This design was run with modified .lib files in place of the original ASAP7 PDK's. Gate delays, capacitances and power were changed (see the excerpt below), so these are not the results of the original ASAP7. The PDK's .lef, .gds and wire RC files are unchanged.

## src/rtl/io_responder.sv

```systemverilog
// Memory-mapped IO responder for the Raisin64 external data bus: scratch, timer,
// console TX FIFO and status registers behind a 32-byte window with programmable wait states.
module io_responder #(
    parameter logic [63:0] BASE_ADDR   = 64'hFFFF_FFFF_FFFF_FF00,
    parameter int          WAIT_STATES = 1,
    parameter int          FIFO_DEPTH  = 8
) (
    input  logic        clk,
    input  logic        rst,
    input  logic [63:0] mem_addr,
    input  logic [63:0] mem_dout,
    input  logic        mem_dout_write,
    input  logic        mem_addr_valid,
    output logic [63:0] mem_din,
    output logic        mem_din_ready,
    output logic [7:0]  tx_data,
    output logic        tx_valid,
    input  logic        tx_ready
);

    localparam int PTR_W = $clog2(FIFO_DEPTH);
    localparam int CNT_W = PTR_W + 1;
    localparam logic [CNT_W-1:0] FULL_CNT = CNT_W'(FIFO_DEPTH);

    localparam logic [1:0] OFF_SCRATCH = 2'd0;
    localparam logic [1:0] OFF_TIMER   = 2'd1;
    localparam logic [1:0] OFF_TX      = 2'd2;
    localparam logic [1:0] OFF_STATUS  = 2'd3;

    typedef enum logic [1:0] {
        ST_IDLE,
        ST_WAIT,
        ST_ACK,
        ST_TURN
    } state_t;

    state_t           state_q, state_d;
    logic [1:0]       off_q, off_d;
    logic             wr_q, wr_d;
    logic [63:0]      wdata_q, wdata_d;
    logic [3:0]       wait_q, wait_d;
    logic [63:0]      rdata_q, rdata_d;
    logic [63:0]      scratch_q, scratch_d;
    logic [63:0]      timer_q, timer_d;
    logic             ovf_q, ovf_d;
    logic [7:0]       fifo_mem_q [FIFO_DEPTH];
    logic [7:0]       fifo_mem_d [FIFO_DEPTH];
    logic [PTR_W-1:0] wr_ptr_q, wr_ptr_d;
    logic [PTR_W-1:0] rd_ptr_q, rd_ptr_d;
    logic [CNT_W-1:0] count_q, count_d;

    logic        sel;
    logic        fifo_full;
    logic        fifo_empty;
    logic [63:0] status_word;
    logic [1:0]  cur_off;
    logic        cur_wr;
    logic [63:0] read_val;
    logic        commit;
    logic        push_req;
    logic        push;
    logic        pop;
    logic        unused_addr_bits;

    assign unused_addr_bits = ^mem_addr[2:0];

    always_comb begin
        sel         = mem_addr_valid && (mem_addr[63:5] == BASE_ADDR[63:5]);
        fifo_full   = (count_q == FULL_CNT);
        fifo_empty  = (count_q == '0);
        status_word = {55'd0, ovf_q, 1'b0, 5'(count_q), fifo_empty, fifo_full};

        // In IDLE the request has not been latched yet, so decode straight off the bus.
        cur_off = (state_q == ST_IDLE) ? mem_addr[4:3] : off_q;
        cur_wr  = (state_q == ST_IDLE) ? mem_dout_write : wr_q;

        read_val = '0;
        case (cur_off)
            OFF_SCRATCH: read_val = scratch_q;
            OFF_TIMER:   read_val = timer_q;
            OFF_TX:      read_val = '0;
            OFF_STATUS:  read_val = status_word;
            default:     read_val = '0;
        endcase
    end

    always_comb begin
        state_d = state_q;
        off_d   = off_q;
        wr_d    = wr_q;
        wdata_d = wdata_q;
        wait_d  = wait_q;
        rdata_d = '0;
        case (state_q)
            ST_IDLE: begin
                if (sel) begin
                    off_d   = mem_addr[4:3];
                    wr_d    = mem_dout_write;
                    wdata_d = mem_dout;
                    if (WAIT_STATES == 0) begin
                        state_d = ST_ACK;
                        rdata_d = cur_wr ? '0 : read_val;
                    end else begin
                        state_d = ST_WAIT;
                        wait_d  = 4'(WAIT_STATES - 1);
                    end
                end
            end
            ST_WAIT: begin
                if (wait_q == 4'd0) begin
                    state_d = ST_ACK;
                    rdata_d = cur_wr ? '0 : read_val;
                end else begin
                    wait_d = wait_q - 4'd1;
                end
            end
            ST_ACK:  state_d = ST_TURN;
            ST_TURN: state_d = ST_IDLE;
            default: state_d = ST_IDLE;
        endcase
    end

    always_comb begin
        commit   = (state_q == ST_ACK) && wr_q;
        push_req = commit && (off_q == OFF_TX);
        push     = push_req && !fifo_full;
        pop      = !fifo_empty && tx_ready;

        scratch_d = scratch_q;
        if (commit && (off_q == OFF_SCRATCH)) begin
            scratch_d = wdata_q;
        end

        timer_d = timer_q + 64'd1;
        if (commit && (off_q == OFF_TIMER)) begin
            timer_d = wdata_q;
        end

        // A push into a full FIFO is dropped even if a pop frees a slot on the same edge.
        ovf_d = ovf_q;
        if (commit && (off_q == OFF_STATUS) && wdata_q[8]) begin
            ovf_d = 1'b0;
        end
        if (push_req && fifo_full) begin
            ovf_d = 1'b1;
        end

        fifo_mem_d = fifo_mem_q;
        wr_ptr_d   = wr_ptr_q;
        rd_ptr_d   = rd_ptr_q;
        if (push) begin
            fifo_mem_d[wr_ptr_q] = wdata_q[7:0];
            wr_ptr_d             = wr_ptr_q + PTR_W'(1);
        end
        if (pop) begin
            rd_ptr_d = rd_ptr_q + PTR_W'(1);
        end
        count_d = count_q + CNT_W'(push) - CNT_W'(pop);
    end

    always_ff @(posedge clk) begin
        if (rst) begin
            state_q   <= ST_IDLE;
            off_q     <= '0;
            wr_q      <= 1'b0;
            wdata_q   <= '0;
            wait_q    <= '0;
            rdata_q   <= '0;
            scratch_q <= '0;
            timer_q   <= '0;
            ovf_q     <= 1'b0;
            wr_ptr_q  <= '0;
            rd_ptr_q  <= '0;
            count_q   <= '0;
            for (int i = 0; i < FIFO_DEPTH; i++) begin
                fifo_mem_q[i] <= '0;
            end
        end else begin
            state_q    <= state_d;
            off_q      <= off_d;
            wr_q       <= wr_d;
            wdata_q    <= wdata_d;
            wait_q     <= wait_d;
            rdata_q    <= rdata_d;
            scratch_q  <= scratch_d;
            timer_q    <= timer_d;
            ovf_q      <= ovf_d;
            wr_ptr_q   <= wr_ptr_d;
            rd_ptr_q   <= rd_ptr_d;
            count_q    <= count_d;
            fifo_mem_q <= fifo_mem_d;
        end
    end

    assign mem_din       = rdata_q;
    assign mem_din_ready = (state_q == ST_ACK);
    assign tx_valid      = !fifo_empty;
    assign tx_data       = fifo_empty ? 8'd0 : fifo_mem_q[rd_ptr_q];

endmodule

```

## config.mk

```make
export PLATFORM = asap7
export DESIGN_NAME = io_responder
export DESIGN_NICKNAME = d
export VERILOG_FILES = /design/src/rtl/io_responder.sv
export SDC_FILE = /design/constraint.sdc
export NUM_CORES = 1
export LEC_CHECK = 0
export ABC_AREA = 1
export BC_NLDM_LIB_FILES = /design/modified/asap7sc7p5t_AO_RVT_FF_nldm_211120.lib /design/modified/asap7sc7p5t_INVBUF_RVT_FF_nldm_220122.lib /design/modified/asap7sc7p5t_OA_RVT_FF_nldm_211120.lib /design/modified/asap7sc7p5t_SIMPLE_RVT_FF_nldm_211120.lib /design/modified/asap7sc7p5t_SEQ_RVT_FF_nldm_220123.lib
export BUFFER_PORTS_ARGS = -buffer_cell BUFx2_ASAP7_75t_R
export CAP_MARGIN = 20
export CORE_AREA = 1 1 24.8 20.2
export CORNER = BC
export CTS_CLUSTER_SIZE = 24
export DETAILED_ROUTE_END_ITERATION = 10
export DIE_AREA = 0 0 25.8 21.2
export PLACE_DENSITY = 0.79
export SKIP_CTS_REPAIR_TIMING = 1
export SLEW_MARGIN = 40
export SYNTH_ARGS = -nofsm -noshare
export SYNTH_HDL_FRONTEND = slang
export SYNTH_SLANG_ARGS = --single-unit
```

## constraint.sdc

```tcl
# times in ps, capacitances in fF
create_clock -name clk -period 295 [get_ports clk]
set_input_delay 29.5 -clock clk [delete_from_list [all_inputs] [get_ports clk]]
set_output_delay 29.5 -clock clk [all_outputs]
set_load 10 [all_outputs]
```

## asap7_excerpts/config.mk

```make
# Some lines of asap7/config.mk
# The design's config.mk overrides what is set with ?=.
export DONT_USE_CELLS          = *x1p*_ASAP7* *xp*_ASAP7*
export DONT_USE_CELLS          += SDF* ICG*
export IO_PLACER_H             ?= M4
export IO_PLACER_V             ?= M5
export MIN_ROUTING_LAYER       ?= M2
export MIN_CLK_ROUTING_LAYER   ?= M4
export MAX_ROUTING_LAYER       ?= M7
```

## asap7_excerpts/tech.lef

```lef
# Some lines of asap7/lef/asap7_tech_1x_201209.lef
LAYER M1
  TYPE ROUTING ;
  DIRECTION VERTICAL ;
  PITCH 0.036 ;
  WIDTH 0.018 ;
END M1
LAYER M2
  TYPE ROUTING ;
  DIRECTION HORIZONTAL ;
  WIDTH 0.018 ;
  PITCH 0.045 0.036 ;
END M2
LAYER M3
  TYPE ROUTING ;
  DIRECTION VERTICAL ;
  PITCH 0.036 ;
  WIDTH 0.018 ;
END M3
LAYER M4
  TYPE ROUTING ;
  DIRECTION HORIZONTAL ;
  PITCH 0.048 ;
  WIDTH 0.024 ;
END M4
LAYER M5
  TYPE ROUTING ;
  DIRECTION VERTICAL ;
  PITCH 0.048 ;
  WIDTH 0.024 ;
END M5
LAYER M6
  TYPE ROUTING ;
  DIRECTION HORIZONTAL ;
  PITCH 0.064 ;
  WIDTH 0.032 ;
END M6
LAYER M7
  TYPE ROUTING ;
  DIRECTION VERTICAL ;
  PITCH 0.064 ;
  WIDTH 0.032 ;
  TYPE ROUTING ;
  DIRECTION VERTICAL ;
END M7
# Some lines of asap7/lef/asap7sc7p5t_28_R_1x_220121a.lef
SITE asap7sc7p5t
  CLASS CORE ;
  SIZE 0.054 BY 0.270 ;
END asap7sc7p5t
```

## asap7_excerpts/setRC.tcl

```tcl
# Some lines of asap7/setRC.tcl
# kohm/um and fF/um, for estimates until the routed wires are extracted.
set_layer_rc -layer M2 -resistance 4.62311E-02 -capacitance 1.84542E-01
set_layer_rc -layer M3 -resistance 3.63251E-02 -capacitance 1.53955E-01
set_layer_rc -layer M4 -resistance 2.03083E-02 -capacitance 1.89434E-01
set_layer_rc -layer M5 -resistance 1.93005E-02 -capacitance 1.71593E-01
set_layer_rc -layer M6 -resistance 1.18619E-02 -capacitance 1.76146E-01
set_layer_rc -layer M7 -resistance 1.25311E-02 -capacitance 1.47030E-01
set_wire_rc -signal -resistance 3.23151E-02 -capacitance 1.73323E-01
set_wire_rc -clock -resistance 5.13971E-02 -capacitance 1.44549E-01
```

## asap7_excerpts/modified/cells.lib

```liberty
/* Modified .lib (not the original ASAP7 values) */
/* Excerpt of the modified library that the flow read. It holds, for a selection of cell families,
   the type with the most total area after synthesis. It also covers part of the worst setup path
   after synthesis. Delay tables are given for some arcs of that path, cut to the rows and columns
   near its slews and loads. Of an arc's conditions, only those that set its delay on the path are
   kept. The other tables are samples, cut to their first index points. All files have the units and
   conditions of the first. Other cells, attributes and tables are omitted. */
/* /design/modified/asap7sc7p5t_AO_RVT_FF_nldm_211120.lib (modified) */
library (asap7sc7p5t_AO_RVT_FF_nldm_211120) {
  delay_model : table_lookup;
  capacitive_load_unit (1,ff);
  leakage_power_unit : "1pW";
  time_unit : "1ps";
  voltage_unit : "1V";
  nom_voltage : 0.77;
  lu_table_template (delay_template_7x7_x1) {
    variable_1 : input_net_transition;
    variable_2 : total_output_net_capacitance;
  }
  power_lut_template (power_template_7x7_x1) {
    variable_1 : input_transition_time;
    variable_2 : total_output_net_capacitance;
  }
  cell (AOI21x1_ASAP7_75t_R) {
    area : 0.11664;
    leakage_power () {
      value : 96.1432;
    }
    pin (Y) {
      direction : output;
      function : "(!A1 * !B) + (!A2 * !B)";
      timing () {
        related_pin : "A1";
        timing_sense : negative_unate;
        timing_type : combinational;
        cell_rise (delay_template_7x7_x1) {
          index_1 ("5, 10");
          index_2 ("0.36, 0.72");
          values ( \
            "5.07292, 5.95371", \
            "5.8721, 6.85127" \
          );
        }
      }
      internal_power () {
        related_pin : "B";
        when : "(!A1 * !A2)";
        rise_power (power_template_7x7_x1) {
          index_1 ("5, 10, 20");
          index_2 ("0.36, 0.72, 1.44");
          values ( \
            "0.412496, 0.418569, 0.424881", \
            "0.405554, 0.408923, 0.414867", \
            "0.410945, 0.412151, 0.414313" \
          );
        }
      }
    }
    pin (A1) {
      direction : input;
      capacitance : 1.1654;
    }
    pin (A2) {
      direction : input;
      capacitance : 1.02438;
    }
    pin (B) {
      direction : input;
      capacitance : 1.16712;
    }
  }
}
/* /design/modified/asap7sc7p5t_INVBUF_RVT_FF_nldm_220122.lib (modified) */
library (asap7sc7p5t_INVBUF_RVT_FF_nldm_211120) {
  lu_table_template (delay_template_7x7_x1) {
    variable_1 : input_net_transition;
    variable_2 : total_output_net_capacitance;
  }
  cell (BUFx2_ASAP7_75t_R) {
    area : 0.0729;
    leakage_power () {
      value : 101.765;
    }
    pin (Y) {
      direction : output;
      function : "A";
      timing () {
        related_pin : "A";
        timing_sense : positive_unate;
        timing_type : combinational;
        cell_rise (delay_template_7x7_x1) {
          index_1 ("5, 10, 20");
          index_2 ("1.44, 2.88, 5.76");
          values ( \
            "10.3947, 12.2681, 15.59", \
            "11.6438, 13.5123, 16.8363", \
            "13.8572, 15.7142, 19.0297" \
          );
        }
      }
    }
    pin (A) {
      direction : input;
      capacitance : 0.542419;
    }
  }
  cell (INVx1_ASAP7_75t_R) {
    area : 0.04374;
    leakage_power () {
      value : 20.5482;
    }
    pin (Y) {
      direction : output;
      function : "!A";
    }
    pin (A) {
      direction : input;
      capacitance : 0.738413;
    }
  }
  cell (INVx4_ASAP7_75t_R) {
    area : 0.08748;
    pin (Y) {
      direction : output;
      function : "!A";
      timing () {
        related_pin : "A";
        timing_sense : negative_unate;
        timing_type : combinational;
        cell_rise (delay_template_7x7_x1) {
          index_1 ("40, 80");
          index_2 ("2.88, 5.76");
          values ( \
            "14.6364, 19.8541", \
            "19.6173, 26.7432" \
          );
        }
      }
    }
    pin (A) {
      direction : input;
      capacitance : 2.80076;
    }
  }
}
/* /design/modified/asap7sc7p5t_OA_RVT_FF_nldm_211120.lib (modified) */
library (asap7sc7p5t_OA_RVT_FF_nldm_211120) {
  lu_table_template (delay_template_7x7_x1) {
    variable_1 : input_net_transition;
    variable_2 : total_output_net_capacitance;
  }
  cell (OA211x2_ASAP7_75t_R) {
    area : 0.11664;
    leakage_power () {
      value : 76.909;
    }
    pin (Y) {
      direction : output;
      function : "(A1 * B * C) + (A2 * B * C)";
    }
    pin (A1) {
      direction : input;
      capacitance : 0.643988;
    }
    pin (A2) {
      direction : input;
      capacitance : 0.678799;
    }
    pin (B) {
      direction : input;
      capacitance : 0.52005;
    }
    pin (C) {
      direction : input;
      capacitance : 0.532241;
    }
  }
  cell (OAI21x1_ASAP7_75t_R) {
    area : 0.11664;
    pin (Y) {
      direction : output;
      function : "(!A1 * !A2) + (!B)";
      timing () {
        related_pin : "A2";
        timing_sense : negative_unate;
        timing_type : combinational;
        cell_fall (delay_template_7x7_x1) {
          index_1 ("20, 40, 80");
          index_2 ("0.72, 1.44, 2.88, 5.76");
          values ( \
            "9.20212, 11.1696, 14.7027, 21.295", \
            "11.1852, 13.6157, 17.7966, 25.1096", \
            "13.5082, 16.6298, 21.9527, 30.8736" \
          );
        }
      }
    }
    pin (A1) {
      direction : input;
      capacitance : 1.47466;
    }
    pin (A2) {
      direction : input;
      capacitance : 1.28391;
    }
    pin (B) {
      direction : input;
      capacitance : 1.64088;
    }
  }
}
/* /design/modified/asap7sc7p5t_SIMPLE_RVT_FF_nldm_211120.lib (modified) */
library (asap7sc7p5t_SIMPLE_RVT_FF_nldm_250407) {
  lu_table_template (delay_template_7x7) {
    variable_1 : input_net_transition;
    variable_2 : total_output_net_capacitance;
  }
  power_lut_template (power_template_7x7) {
    variable_1 : input_transition_time;
    variable_2 : total_output_net_capacitance;
  }
  cell (AND2x4_ASAP7_75t_R) {
    area : 0.1458;
    pin (Y) {
      direction : output;
      function : "(A * B)";
      timing () {
        related_pin : "A";
        timing_sense : positive_unate;
        timing_type : combinational;
        cell_fall (delay_template_7x7) {
          index_1 ("10, 20, 40");
          index_2 ("2.88, 5.76");
          values ( \
            "21.2406, 24.2087", \
            "25.634, 28.5997", \
            "32.4322, 35.5336" \
          );
        }
      }
    }
    pin (A) {
      direction : input;
      capacitance : 1.03803;
    }
    pin (B) {
      direction : input;
      capacitance : 1.00032;
    }
  }
  cell (AND3x1_ASAP7_75t_R) {
    area : 0.08748;
    cell_leakage_power : 70.2857;
    leakage_power () {
      value : 70.2857;
    }
    pin (Y) {
      direction : output;
      function : "(A * B * C)";
    }
    pin (A) {
      direction : input;
      capacitance : 0.601056;
    }
    pin (B) {
      direction : input;
      capacitance : 0.563451;
    }
    pin (C) {
      direction : input;
      capacitance : 0.593784;
    }
  }
  cell (FAx1_ASAP7_75t_R) {
    area : 0.20412;
    cell_leakage_power : 165.79;
    leakage_power () {
      value : 165.79;
    }
    pin (CON) {
      direction : output;
      function : "(!A * !B) + (!A * !CI) + (!B * !CI)";
      timing () {
        related_pin : "CI";
        timing_sense : negative_unate;
        timing_type : combinational;
        when : "(!A * B)";
        cell_rise (delay_template_7x7) {
          index_1 ("20, 40, 80");
          index_2 ("0.72, 1.44");
          values ( \
            "21.9379, 26.6835", \
            "28.1059, 33.8765", \
            "36.4159, 43.9838" \
          );
        }
      }
    }
    pin (SN) {
      direction : output;
      function : "(A * B * !CI) + (A * !B * CI) + (!A * B * CI) + (!A * !B * !CI)";
    }
    pin (A) {
      direction : input;
      capacitance : 1.59376;
    }
    pin (B) {
      direction : input;
      capacitance : 1.74874;
    }
    pin (CI) {
      direction : input;
      capacitance : 1.28801;
    }
  }
  cell (NAND2x1_ASAP7_75t_R) {
    area : 0.08748;
    cell_leakage_power : 66.4507;
    leakage_power () {
      value : 66.4507;
    }
    pin (Y) {
      direction : output;
      function : "(!A) + (!B)";
      internal_power () {
        related_pin : "B";
        rise_power (power_template_7x7) {
          index_1 ("5, 10");
          index_2 ("0.72, 1.44");
          values ( \
            "0.458416, 0.501197", \
            "0.418102, 0.455219" \
          );
        }
      }
    }
    pin (A) {
      direction : input;
      capacitance : 1.02503;
    }
    pin (B) {
      direction : input;
      capacitance : 1.02652;
    }
  }
  cell (NAND2x2_ASAP7_75t_R) {
    area : 0.1458;
    pin (Y) {
      direction : output;
      function : "(!A) + (!B)";
      timing () {
        related_pin : "B";
        timing_sense : negative_unate;
        timing_type : combinational;
        cell_rise (delay_template_7x7) {
          index_1 ("5, 10, 20, 40");
          index_2 ("2.88, 5.76, 11.52");
          values ( \
            "9.62444, 14.1737, 22.9913", \
            "11.4478, 16.0187, 24.8951", \
            "14.7799, 19.8565, 28.7622", \
            "19.4974, 26.1611, 36.5991" \
          );
        }
      }
    }
    pin (A) {
      direction : input;
      capacitance : 1.99414;
    }
    pin (B) {
      direction : input;
      capacitance : 2.11067;
    }
  }
  cell (NOR2x1_ASAP7_75t_R) {
    area : 0.08748;
    cell_leakage_power : 38.992;
    leakage_power () {
      value : 38.992;
    }
    pin (Y) {
      direction : output;
      function : "(!A * !B)";
      timing () {
        related_pin : "B";
        timing_sense : negative_unate;
        timing_type : combinational;
        cell_fall (delay_template_7x7) {
          index_1 ("10, 20, 40");
          index_2 ("0.72, 1.44");
          values ( \
            "6.31343, 8.07436", \
            "7.84116, 10.1696", \
            "9.89342, 12.92" \
          );
        }
      }
    }
    pin (A) {
      direction : input;
      capacitance : 1.06765;
    }
    pin (B) {
      direction : input;
      capacitance : 1.08211;
    }
  }
  cell (OR2x2_ASAP7_75t_R) {
    area : 0.08748;
    cell_leakage_power : 92.9151;
    leakage_power () {
      value : 92.9151;
    }
    pin (Y) {
      direction : output;
      function : "(A) + (B)";
      timing () {
        related_pin : "A";
        timing_sense : positive_unate;
        timing_type : combinational;
        cell_rise (delay_template_7x7) {
          index_1 ("5, 10");
          index_2 ("1.44, 2.88, 5.76");
          values ( \
            "19.8543, 23.1282, 28.8996", \
            "22.0237, 25.2891, 31.0712" \
          );
        }
      }
    }
    pin (A) {
      direction : input;
      capacitance : 0.48226;
    }
    pin (B) {
      direction : input;
      capacitance : 0.480515;
    }
  }
  cell (XOR2x2_ASAP7_75t_R) {
    area : 0.16038;
    cell_leakage_power : 149.834;
    leakage_power () {
      value : 149.834;
    }
    pin (Y) {
      direction : output;
      function : "(A * !B) + (!A * B)";
      timing () {
        related_pin : "B";
        timing_sense : non_unate;
        timing_type : combinational;
        cell_rise (delay_template_7x7) {
          index_1 ("20, 40");
          index_2 ("1.44, 2.88");
          values ( \
            "37.9921, 41.5074", \
            "43.9267, 47.4264" \
          );
        }
      }
    }
    pin (A) {
      direction : input;
      capacitance : 1.12528;
    }
    pin (B) {
      direction : input;
      capacitance : 1.22237;
    }
  }
}
/* /design/modified/asap7sc7p5t_SEQ_RVT_FF_nldm_220123.lib (modified) */
library (asap7sc7p5t_SEQ_RVT_FF_nldm_220123) {
  lu_table_template (delay_template_7x7) {
    variable_1 : input_net_transition;
    variable_2 : total_output_net_capacitance;
  }
  power_lut_template (passive_power_template_7x1) {
    variable_1 : input_transition_time;
  }
  cell (DFFHQNx1_ASAP7_75t_R) {
    area : 0.2916;
    leakage_power () {
      value : 87.4048;
    }
    pin (QN) {
      direction : output;
      function : "IQN";
      timing () {
        related_pin : "CLK";
        timing_sense : non_unate;
        timing_type : rising_edge;
        cell_fall (delay_template_7x7) {
          index_1 ("5, 10");
          index_2 ("1.44, 2.88, 5.76");
          values ( \
            "50.8204, 59.023, 71.6042", \
            "52.9903, 61.1949, 73.7747" \
          );
        }
      }
    }
    pin (CLK) {
      direction : input;
      capacitance : 0.480249;
      internal_power () {
        when : "(!D * !QN)";
        fall_power (passive_power_template_7x1) {
          index_1 ("5, 10, 20");
          values ( \
            "0.854027, 0.847134, 0.840998" \
          );
        }
      }
    }
    pin (D) {
      direction : input;
      capacitance : 0.571642;
    }
    ff (IQN,IQNN) {
      clocked_on : "CLK";
      next_state : "!D";
    }
  }
}
```

The following results are with the modified .lib, not the original.
Word level (Yosys, flattened, before mapping)
Index checks and enable logic that the tools add are counted.
{"block": "totals", "regBits": 340, "input_bits": 133, "out_inout_bits": 74, "elab_cells": 90}
{"block": "classes", "add_sub_neg": 6, "n_lt_le_gt_ge": 3, "eq_ne": 14, "muxes": 19, "n_bitwise": 4, "reduce_logical": 24}
{"op": "$pmux 64 s4", "count": 1}
{"op": "$add 64x1->64 const B", "count": 1}
{"op": "$bwmux 64", "count": 1}
{"op": "$mux 64", "count": 1}
{"op": "$eq 59x59->1 const B", "count": 1}
{"op": "$mux 8", "count": 4}
{"op": "$bmux 8 s3", "count": 1}
{"op": "$demux 8 s3", "count": 1}
{"op": "$eq 2x2->1 const B", "count": 6}
{"op": "$logic_and 1x1->1", "count": 11}
{"op": "$ge 4x4->1 const B", "count": 2}
{"op": "$logic_not 4->1", "count": 2}
{"op": "$mux 4", "count": 2}
{"op": "$not 3->4", "count": 2}
{"op": "$pmux 2 s4", "count": 1}
{"op": "$pmux 4 s2", "count": 1}
{"op": "$add 3x1->3 const B", "count": 2}
{"op": "$eq 2x1->1 const B", "count": 3}
{"op": "$logic_not 2->1", "count": 3}
{"op": "$mux 2", "count": 3}
{"op": "$ne 2x2->1 const B", "count": 3}
{"op": "$add 4x1->4", "count": 1}
{"op": "$eq 4x4->1 const B", "count": 1}
{"op": "$lt 4x1->1 const B", "count": 1}
{"op": "other kinds (9)", "count": 15}

Longest topological paths before layout
{"block": "depth", "ltp_word": 6, "ltp_mapped": 11, "depth_no_buf": 10}

Worst setup path before layout
Ideal clock, no wire load.
{"block": "synth_timing", "path_type": "register to register", "from": "register state_q[0]", "to": "register count_q[2]", "arrival_time_ps": 271.0, "t_required_ps": 279.4, "path_slack_ps": 8.5, "stages_incl_launch_ff": 11, "n_path_buf": 0, "synth_period_minus_slack_ps": 286.5, "path_cell_list": "DFFHQNx1 INVx4 NOR2x2 AND2x4 NAND2x2 NOR2x2 NOR2x1 OAI21x1 FAx1 XOR2x2 NOR2x1"}
{"block": "synth_between", "elab_chain_len": 6}
{"item": "start: declaration", "line": "37", "text": "state_t state_q, state_d;"}
{"item": "start signal: assignment", "line": "179", "text": "state_q <= state_d;"}
{"item": "$eq 2x2->1"}
{"item": "named net mem_din_ready", "line": "15", "text": "output logic mem_din_ready,"}
{"item": "$logic_and 1x1->1", "line": "124", "text": "commit = (state_q == ST_ACK) && wr_q;"}
{"item": "$logic_and 1x1->1", "line": "125", "text": "push_req = commit && (off_q == OFF_TX);"}
{"item": "$logic_and 1x1->1", "line": "126", "text": "push = push_req && !fifo_full;"}
{"item": "$add 4x1->4", "line": "158", "text": "count_d = count_q + CNT_W'(push) - CNT_W'(pop);"}
{"item": "$sub 4x1->4", "line": "158"}
{"item": "end signal: assignment", "line": "190", "text": "count_q <= count_d;"}
{"item": "end: declaration", "line": "50", "text": "logic [CNT_W-1:0] count_q, count_d;"}
The timed path passes the listed nets, and every way through them passes these cells.
A chain may end at the register's enable or synchronous reset.

Worst setup path after layout
{"block": "layout_timing", "from": "register count_q[2]", "to": "output port tx_data[2]"}
{"block": "layout_between", "elab_chain_len": 2}
{"item": "$logic_not 4->1", "line": "70", "text": "fifo_empty = (count_q == '0);"}
{"item": "$mux 8", "line": "198", "text": "assign tx_data = fifo_empty ? 8'd0 : fifo_mem_q[rd_ptr_q];"}
{"item": "end: declaration", "line": "16", "text": "output logic [7:0] tx_data,"}
No other way between the ends.

Cells and area after synthesis, for the excerpt's cell types
{"lib_cell": "DFFHQNx1", "count": 340, "total_area_um2": 99.144}
{"lib_cell": "AOI21x1", "count": 213, "total_area_um2": 24.844}
{"lib_cell": "NAND2x1", "count": 245, "total_area_um2": 21.433}
{"lib_cell": "NOR2x1", "count": 203, "total_area_um2": 17.758}
{"lib_cell": "INVx1", "count": 357, "total_area_um2": 15.615}
{"lib_cell": "OA211x2", "count": 80, "total_area_um2": 9.331}
{"lib_cell": "BUFx2", "count": 103, "total_area_um2": 7.509}
{"lib_cell": "XOR2x2", "count": 33, "total_area_um2": 5.293}
{"lib_cell": "AND3x1", "count": 21, "total_area_um2": 1.837}
{"lib_cell": "NAND2x2", "count": 12, "total_area_um2": 1.750}
{"lib_cell": "OAI21x1", "count": 10, "total_area_um2": 1.166}
{"lib_cell": "AND2x4", "count": 3, "total_area_um2": 0.437}
{"lib_cell": "FAx1", "count": 1, "total_area_um2": 0.204}
{"lib_cell": "OR2x2", "count": 2, "total_area_um2": 0.175}
{"lib_cell": "INVx4", "count": 1, "total_area_um2": 0.087}
{"lib_cell": "other types (20)", "count": 524, "total_area_um2": 60.799}
{"lib_cell": "total", "count": 2148, "total_area_um2": 267.383}

Worst setup path after synthesis, arc by arc
Ideal clock, no wire load.
{"block": "synth_launch", "path_type": "register to register", "launch_clock_arrival_ps": 0.0}
{"lib_cell": "DFFHQNx1", "pins": "CLK -> QN", "edges": "rise -> fall", "in_slew_ps": 0.0, "output_load_fF": 4.80, "cell_delay_ps": 65.2, "t_out_ps": 65.2}
{"lib_cell": "INVx4", "pins": "A -> Y", "edges": "fall -> rise", "in_slew_ps": 47.9, "output_load_fF": 3.78, "cell_delay_ps": 17.4, "t_out_ps": 82.6}
{"lib_cell": "NOR2x2", "pins": "B -> Y", "edges": "rise -> fall", "in_slew_ps": 21.1, "output_load_fF": 13.31, "cell_delay_ps": 22.4, "t_out_ps": 105.0}
{"lib_cell": "AND2x4", "pins": "A -> Y", "edges": "fall -> fall", "in_slew_ps": 37.8, "output_load_fF": 4.01, "cell_delay_ps": 32.9, "t_out_ps": 137.9}
{"lib_cell": "NAND2x2", "pins": "B -> Y", "edges": "fall -> rise", "in_slew_ps": 12.6, "output_load_fF": 3.32, "cell_delay_ps": 13.0, "t_out_ps": 150.9}
{"lib_cell": "NOR2x2", "pins": "A -> Y", "edges": "rise -> fall", "in_slew_ps": 19.3, "output_load_fF": 6.31, "cell_delay_ps": 15.4, "t_out_ps": 166.3}
{"lib_cell": "NOR2x1", "pins": "B -> Y", "edges": "fall -> rise", "in_slew_ps": 19.5, "output_load_fF": 4.11, "cell_delay_ps": 17.3, "t_out_ps": 183.6}
{"lib_cell": "OAI21x1", "pins": "A2 -> Y", "edges": "rise -> fall", "in_slew_ps": 25.6, "output_load_fF": 1.82, "cell_delay_ps": 12.8, "t_out_ps": 196.4}
{"lib_cell": "FAx1", "pins": "CI -> CON", "edges": "fall -> rise", "in_slew_ps": 21.2, "output_load_fF": 1.22, "cell_delay_ps": 25.7, "t_out_ps": 222.1}
{"lib_cell": "XOR2x2", "pins": "B -> Y", "edges": "rise -> rise", "in_slew_ps": 39.0, "output_load_fF": 1.08, "cell_delay_ps": 42.8, "t_out_ps": 264.8}
{"lib_cell": "NOR2x1", "pins": "B -> Y", "edges": "rise -> fall", "in_slew_ps": 11.3, "output_load_fF": 0.57, "cell_delay_ps": 6.1, "t_out_ps": 271.0}
{"block": "synth_path_end", "arrival_time_ps": 271.0, "t_required_ps": 279.4, "path_slack_ps": 8.5}

The following results are with the modified .lib, not the original.
==> results by group <==
Timing
  – Finish-stage setup viols: 0
  – Number of pins exceeding their max-slew limit in the final report: 0
  – Worst Clk Skew: 7.107 ps
  – Portion of the clock cycle consumed by the worst path in the final layout: 98.57%
  – Fin crit period: 290.8 ps
  – Final number of hold-violating endpoints: 0
  – Transition time of the tightest slew-check pin: 157.6 ps
  – Achievable Freq: 3.439 GHz
  – Final hold slack: 1.596 ps
  – Tightest slew margin relative to the limit: 50.75%

Route
  – M2 wire length: 2114 µm
  – Routed length on M4: 531 µm
  – First-pass detailed-route iteration total: 4
  – Number of vias in the routed layout: 18750
  – Initial DRC Count: 429
  – Drt total wl: 5394 µm
  – Vias/cell: 7.186
  – Antenna violation net count after detailed routing: 0
  – # DRC: 0
  – Highest metal used: M5
  – Amount of wire on M3 after detailed routing: 2630 µm
  – Wire per inst: 2.067 µm

Floorplan
  – Initial standard-cell utilization of the core: 59.54%
  – # IOs: 207
  – Standard cell core area: 449.1 µm²
  – Horiz. Die Dim: 25.80 µm
  – FP Rows: 70
  – Die Ht: 21.20 µm
  – Die Footprint: 547.0 µm²

Critical path
  – Worst EP arrival: 261 ps
  – Number of buffer and inverter instances along the worst setup path: 4
  – Family with the most delay on the worst path: buffers and inverters
  – Standard cell with the maximum stage delay on the critical path: DFFHQNx1_ASAP7_75t_R
  – Chain of cells forming the critical path: INVx1 -> NOR2x1 -> AND3x2 -> INVx2 -> BUFx6f -> OA21x2 -> OA21x2 -> BUFx2
  – Highest net fanout along the worst path: 9
  – CP Capture Type: primary output
  – Highest cell delay on the worst timing path: 58 ps
  – Top cell by count, worst path: OA21x2_ASAP7_75t_R
  – Type of the setup path with the least slack: register to primary output
  – Startpoint kind of the worst setup timing path: register
  – Req. time, crit path: 266 ps

Global route
  – Vias in the first global route: 17110
  – Grt ovf: 0
  – Largest net degree at the start of global routing: 96
  – Wire length of the first global-routing pass: 8445 µm
  – Total routing resource utilization after global routing: 11.50%

Min path
  – Hold Path Class: input pin to register

Synthesis
  – Largest cells by area after synthesis: DFFHQNx1_ASAP7_75t_R (37%), AOI21x1_ASAP7_75t_R (9.3%), NAND2x1_ASAP7_75t_R (8.0%)
  – Combined area of all synthesized cells: 267.4 µm²
  – Unique cell type count in the Yosys netlist: 35
  – Synthesized flop and latch total: 340
  – Area share of the largest cell type after synthesis: 37.08%
  – Seq/Total Area, Yosys: 37.08%
  – Syn Area/Cell: 0.1245 µm²
  – Yosys warning count: 1
  – Largest area contributor in the netlist: DFFHQNx1_ASAP7_75t_R
  – Net Count, Synth: 2282
  – Syn Inst Count: 2148

Job
  – Max-Cap Viols: 0

Clock tree
  – Root buf cell: BUFx8_ASAP7_75t_R
  – Clock tree from TritonCTS: built
  – Number of buffers added by the clock tree synthesis step: 19
  – Clock network latency to the later pin of the worst-skew pair: 55 ps
  – Clock slew at reported path FFs: 14 ps
  – H-tree levels: 1
  – CTS sink count: 340
  – Buffer levels on the longest clock path: 3

Status
  – Result of the run: complete, no violations

Final layout
  – Fill cell instance count of the final layout: 2266
  – Relative area change from synthesis to final layout: 12.63%
  – Proportion of layout cells with a drive suffix above 1: 28.43%
  – Number of diodes: 0
  – Final-stage net count: 2592

Pwr
  – Static Leakage: 168.3 nW
  – Worst voltage drop across the vdd grid: 5.360 mV
  – Post-layout total power: 3.825 mW
  – Power per standard cell area: 12700 nW/µm²

Place
  – Number of port buffers: 203
  – Final weighted congestion in routability-driven placement: 0.5755
  – DP HPWL: 3817 µm
-- cell usage after synthesis (all sizes together) --
| cell type | number |
|---|---|
| AO31 | 1 |
| OAI21 | 10 |
| DFFHQN | 340 |
| AO21 | 199 |
| BUF | 138 |
| NOR3 | 19 |
| AOI22 | 64 |
| AND4 | 1 |
| OA21 | 66 |
| OR2 | 2 |
| FA | 1 |
| NAND2 | 257 |
| INV | 365 |
| AO221 | 16 |
| OA211 | 80 |
| AND3 | 22 |
| AOI211 | 2 |
| XOR2 | 35 |
| AOI21 | 213 |
| OR4 | 1 |
| AND2 | 23 |
| NAND3 | 79 |
| NOR2 | 214 |
-- sequential cells by signal, indices dropped and copies added, names as in the netlist --
name        flops
wr_q            1
state_q         2
wdata_q        64
off_q           2
rd_ptr_q        3
wr_ptr_q        3
count_q         4
scratch_q      64
mem_din        64
wait_q          4
ovf_q           1
fifo_mem_q     64
timer_q        64
-- logic make-up (layout without fill, tap and decap cells) --
| logic type | after synthesis | in the layout | share of synthesized area [%] |
|---|---|---|---|
| buf+inv | 503 | 824 | 10.39 |
| simple gates | 618 | 618 | 23.51 |
| fa+ha+maj | 1 | 1 | 0.07634 |
| xor+xnor | 35 | 35 | 2.110 |
| compound gates | 651 | 651 | 26.83 |
| flops | 340 | 340 | 37.08 |
-- final cells by class --
type	count	area, µm²	share of cell area [%]
well taps	140	4.082	1.356
repair buffers	427	33.81	11.23
flip-flops and latches	340	99.14	32.92
multi-input cells	1305	140.9	46.79
clock inverters	5	0.5978	0.1985
clock buffers	27	6.415	2.130
inverters	365	16.18	5.374
-- routing by layer --
metal  track usage, %  up-vias
M1                  -     7516
M6                  0        0
M3              23.34      990
M2              27.98    10120
M7                  0        -
M4              2.918      122
M5              1.611        0
-- cell usage in the layout, fill, tap and decap left out, types with 2 or more instances in the layout --
cell type             count
NOR3x1_ASAP7_75t_R       18
OA21x2_ASAP7_75t_R       66
OR2x2_ASAP7_75t_R         2
OA211x2_ASAP7_75t_R      80
DFFHQNx1_ASAP7_75t_R    340
AND2x4_ASAP7_75t_R        5
INVx3_ASAP7_75t_R         7
NAND3x1_ASAP7_75t_R      78
BUFx3_ASAP7_75t_R        58
AO21x1_ASAP7_75t_R      199
AND2x2_ASAP7_75t_R       18
AOI211x1_ASAP7_75t_R      2
NAND2x1_ASAP7_75t_R     245
BUFx8_ASAP7_75t_R         3
BUFx6f_ASAP7_75t_R       18
XOR2x2_ASAP7_75t_R       33
BUFx16f_ASAP7_75t_R      18
OAI21x1_ASAP7_75t_R      10
BUFx4f_ASAP7_75t_R        4
INVx1_ASAP7_75t_R       356
AND3x1_ASAP7_75t_R       20
AO221x1_ASAP7_75t_R      16
AOI21x1_ASAP7_75t_R     213
XOR2x1_ASAP7_75t_R        2
NAND2x2_ASAP7_75t_R      12
INVx2_ASAP7_75t_R         5
BUFx2_ASAP7_75t_R       352
AOI22x1_ASAP7_75t_R      64
NOR2x1_ASAP7_75t_R      202
NOR2x2_ASAP7_75t_R       12
-- worst reg2reg max path, stage delays in order, from the launching register on --
cell and delay, ps:
DFFHQNx1_ASAP7_75t_R 66, INVx1_ASAP7_75t_R 23, NOR2x1_ASAP7_75t_R 24, INVx2_ASAP7_75t_R 21
NOR2x1_ASAP7_75t_R 10, AO21x1_ASAP7_75t_R 17, AND2x4_ASAP7_75t_R 42, BUFx6f_ASAP7_75t_R 30
AOI22x1_ASAP7_75t_R 15, NOR2x1_ASAP7_75t_R 8
-- where the power goes --
group | internal, mW | total, mW | switching (mW)
registers | 2.06 | 2.06 | 0.00584
clock network | 0.584 | 1.16 | 0.578
logic | 0.321 | 0.599 | 0.279
total | 2.96 | 3.82 | 0.862
-- worst paths after layout --
kind                      start             to  slack [ps]  cells after the start
hold / removal     mem_dout[62]    wdata_q[62]           2                      5
setup / recovery     count_q[2]     tx_data[2]           4                      8
setup reg to reg     state_q[1]    mem_din[28]          27                      9
hold reg to reg   fifo_mem_q[6]  fifo_mem_q[6]          54                      2
-- through the flow --
step | setup TNS [ps] | util (%) | std cells | cell area, µm² | worst slack (ps)
2_1_floorplan | 0 | - | 2148 | 267.4 | 8.467
3_3_place_gp | 0 | 62.86 | 2424 | 282.3 | 32.01
3_5_place_dp | 0 | 62.86 | 2424 | 282.3 | 27.31
4_1_cts | -143.7 | 64.42 | 2456 | 289.3 | -19.81
5_1_grt | -8.405 | 67.06 | 2609 | 301.2 | -2.047
6_report | 0 | 67.06 | 2609 | 301.2 | 4.217
Power figures use the tool's default switching activity.
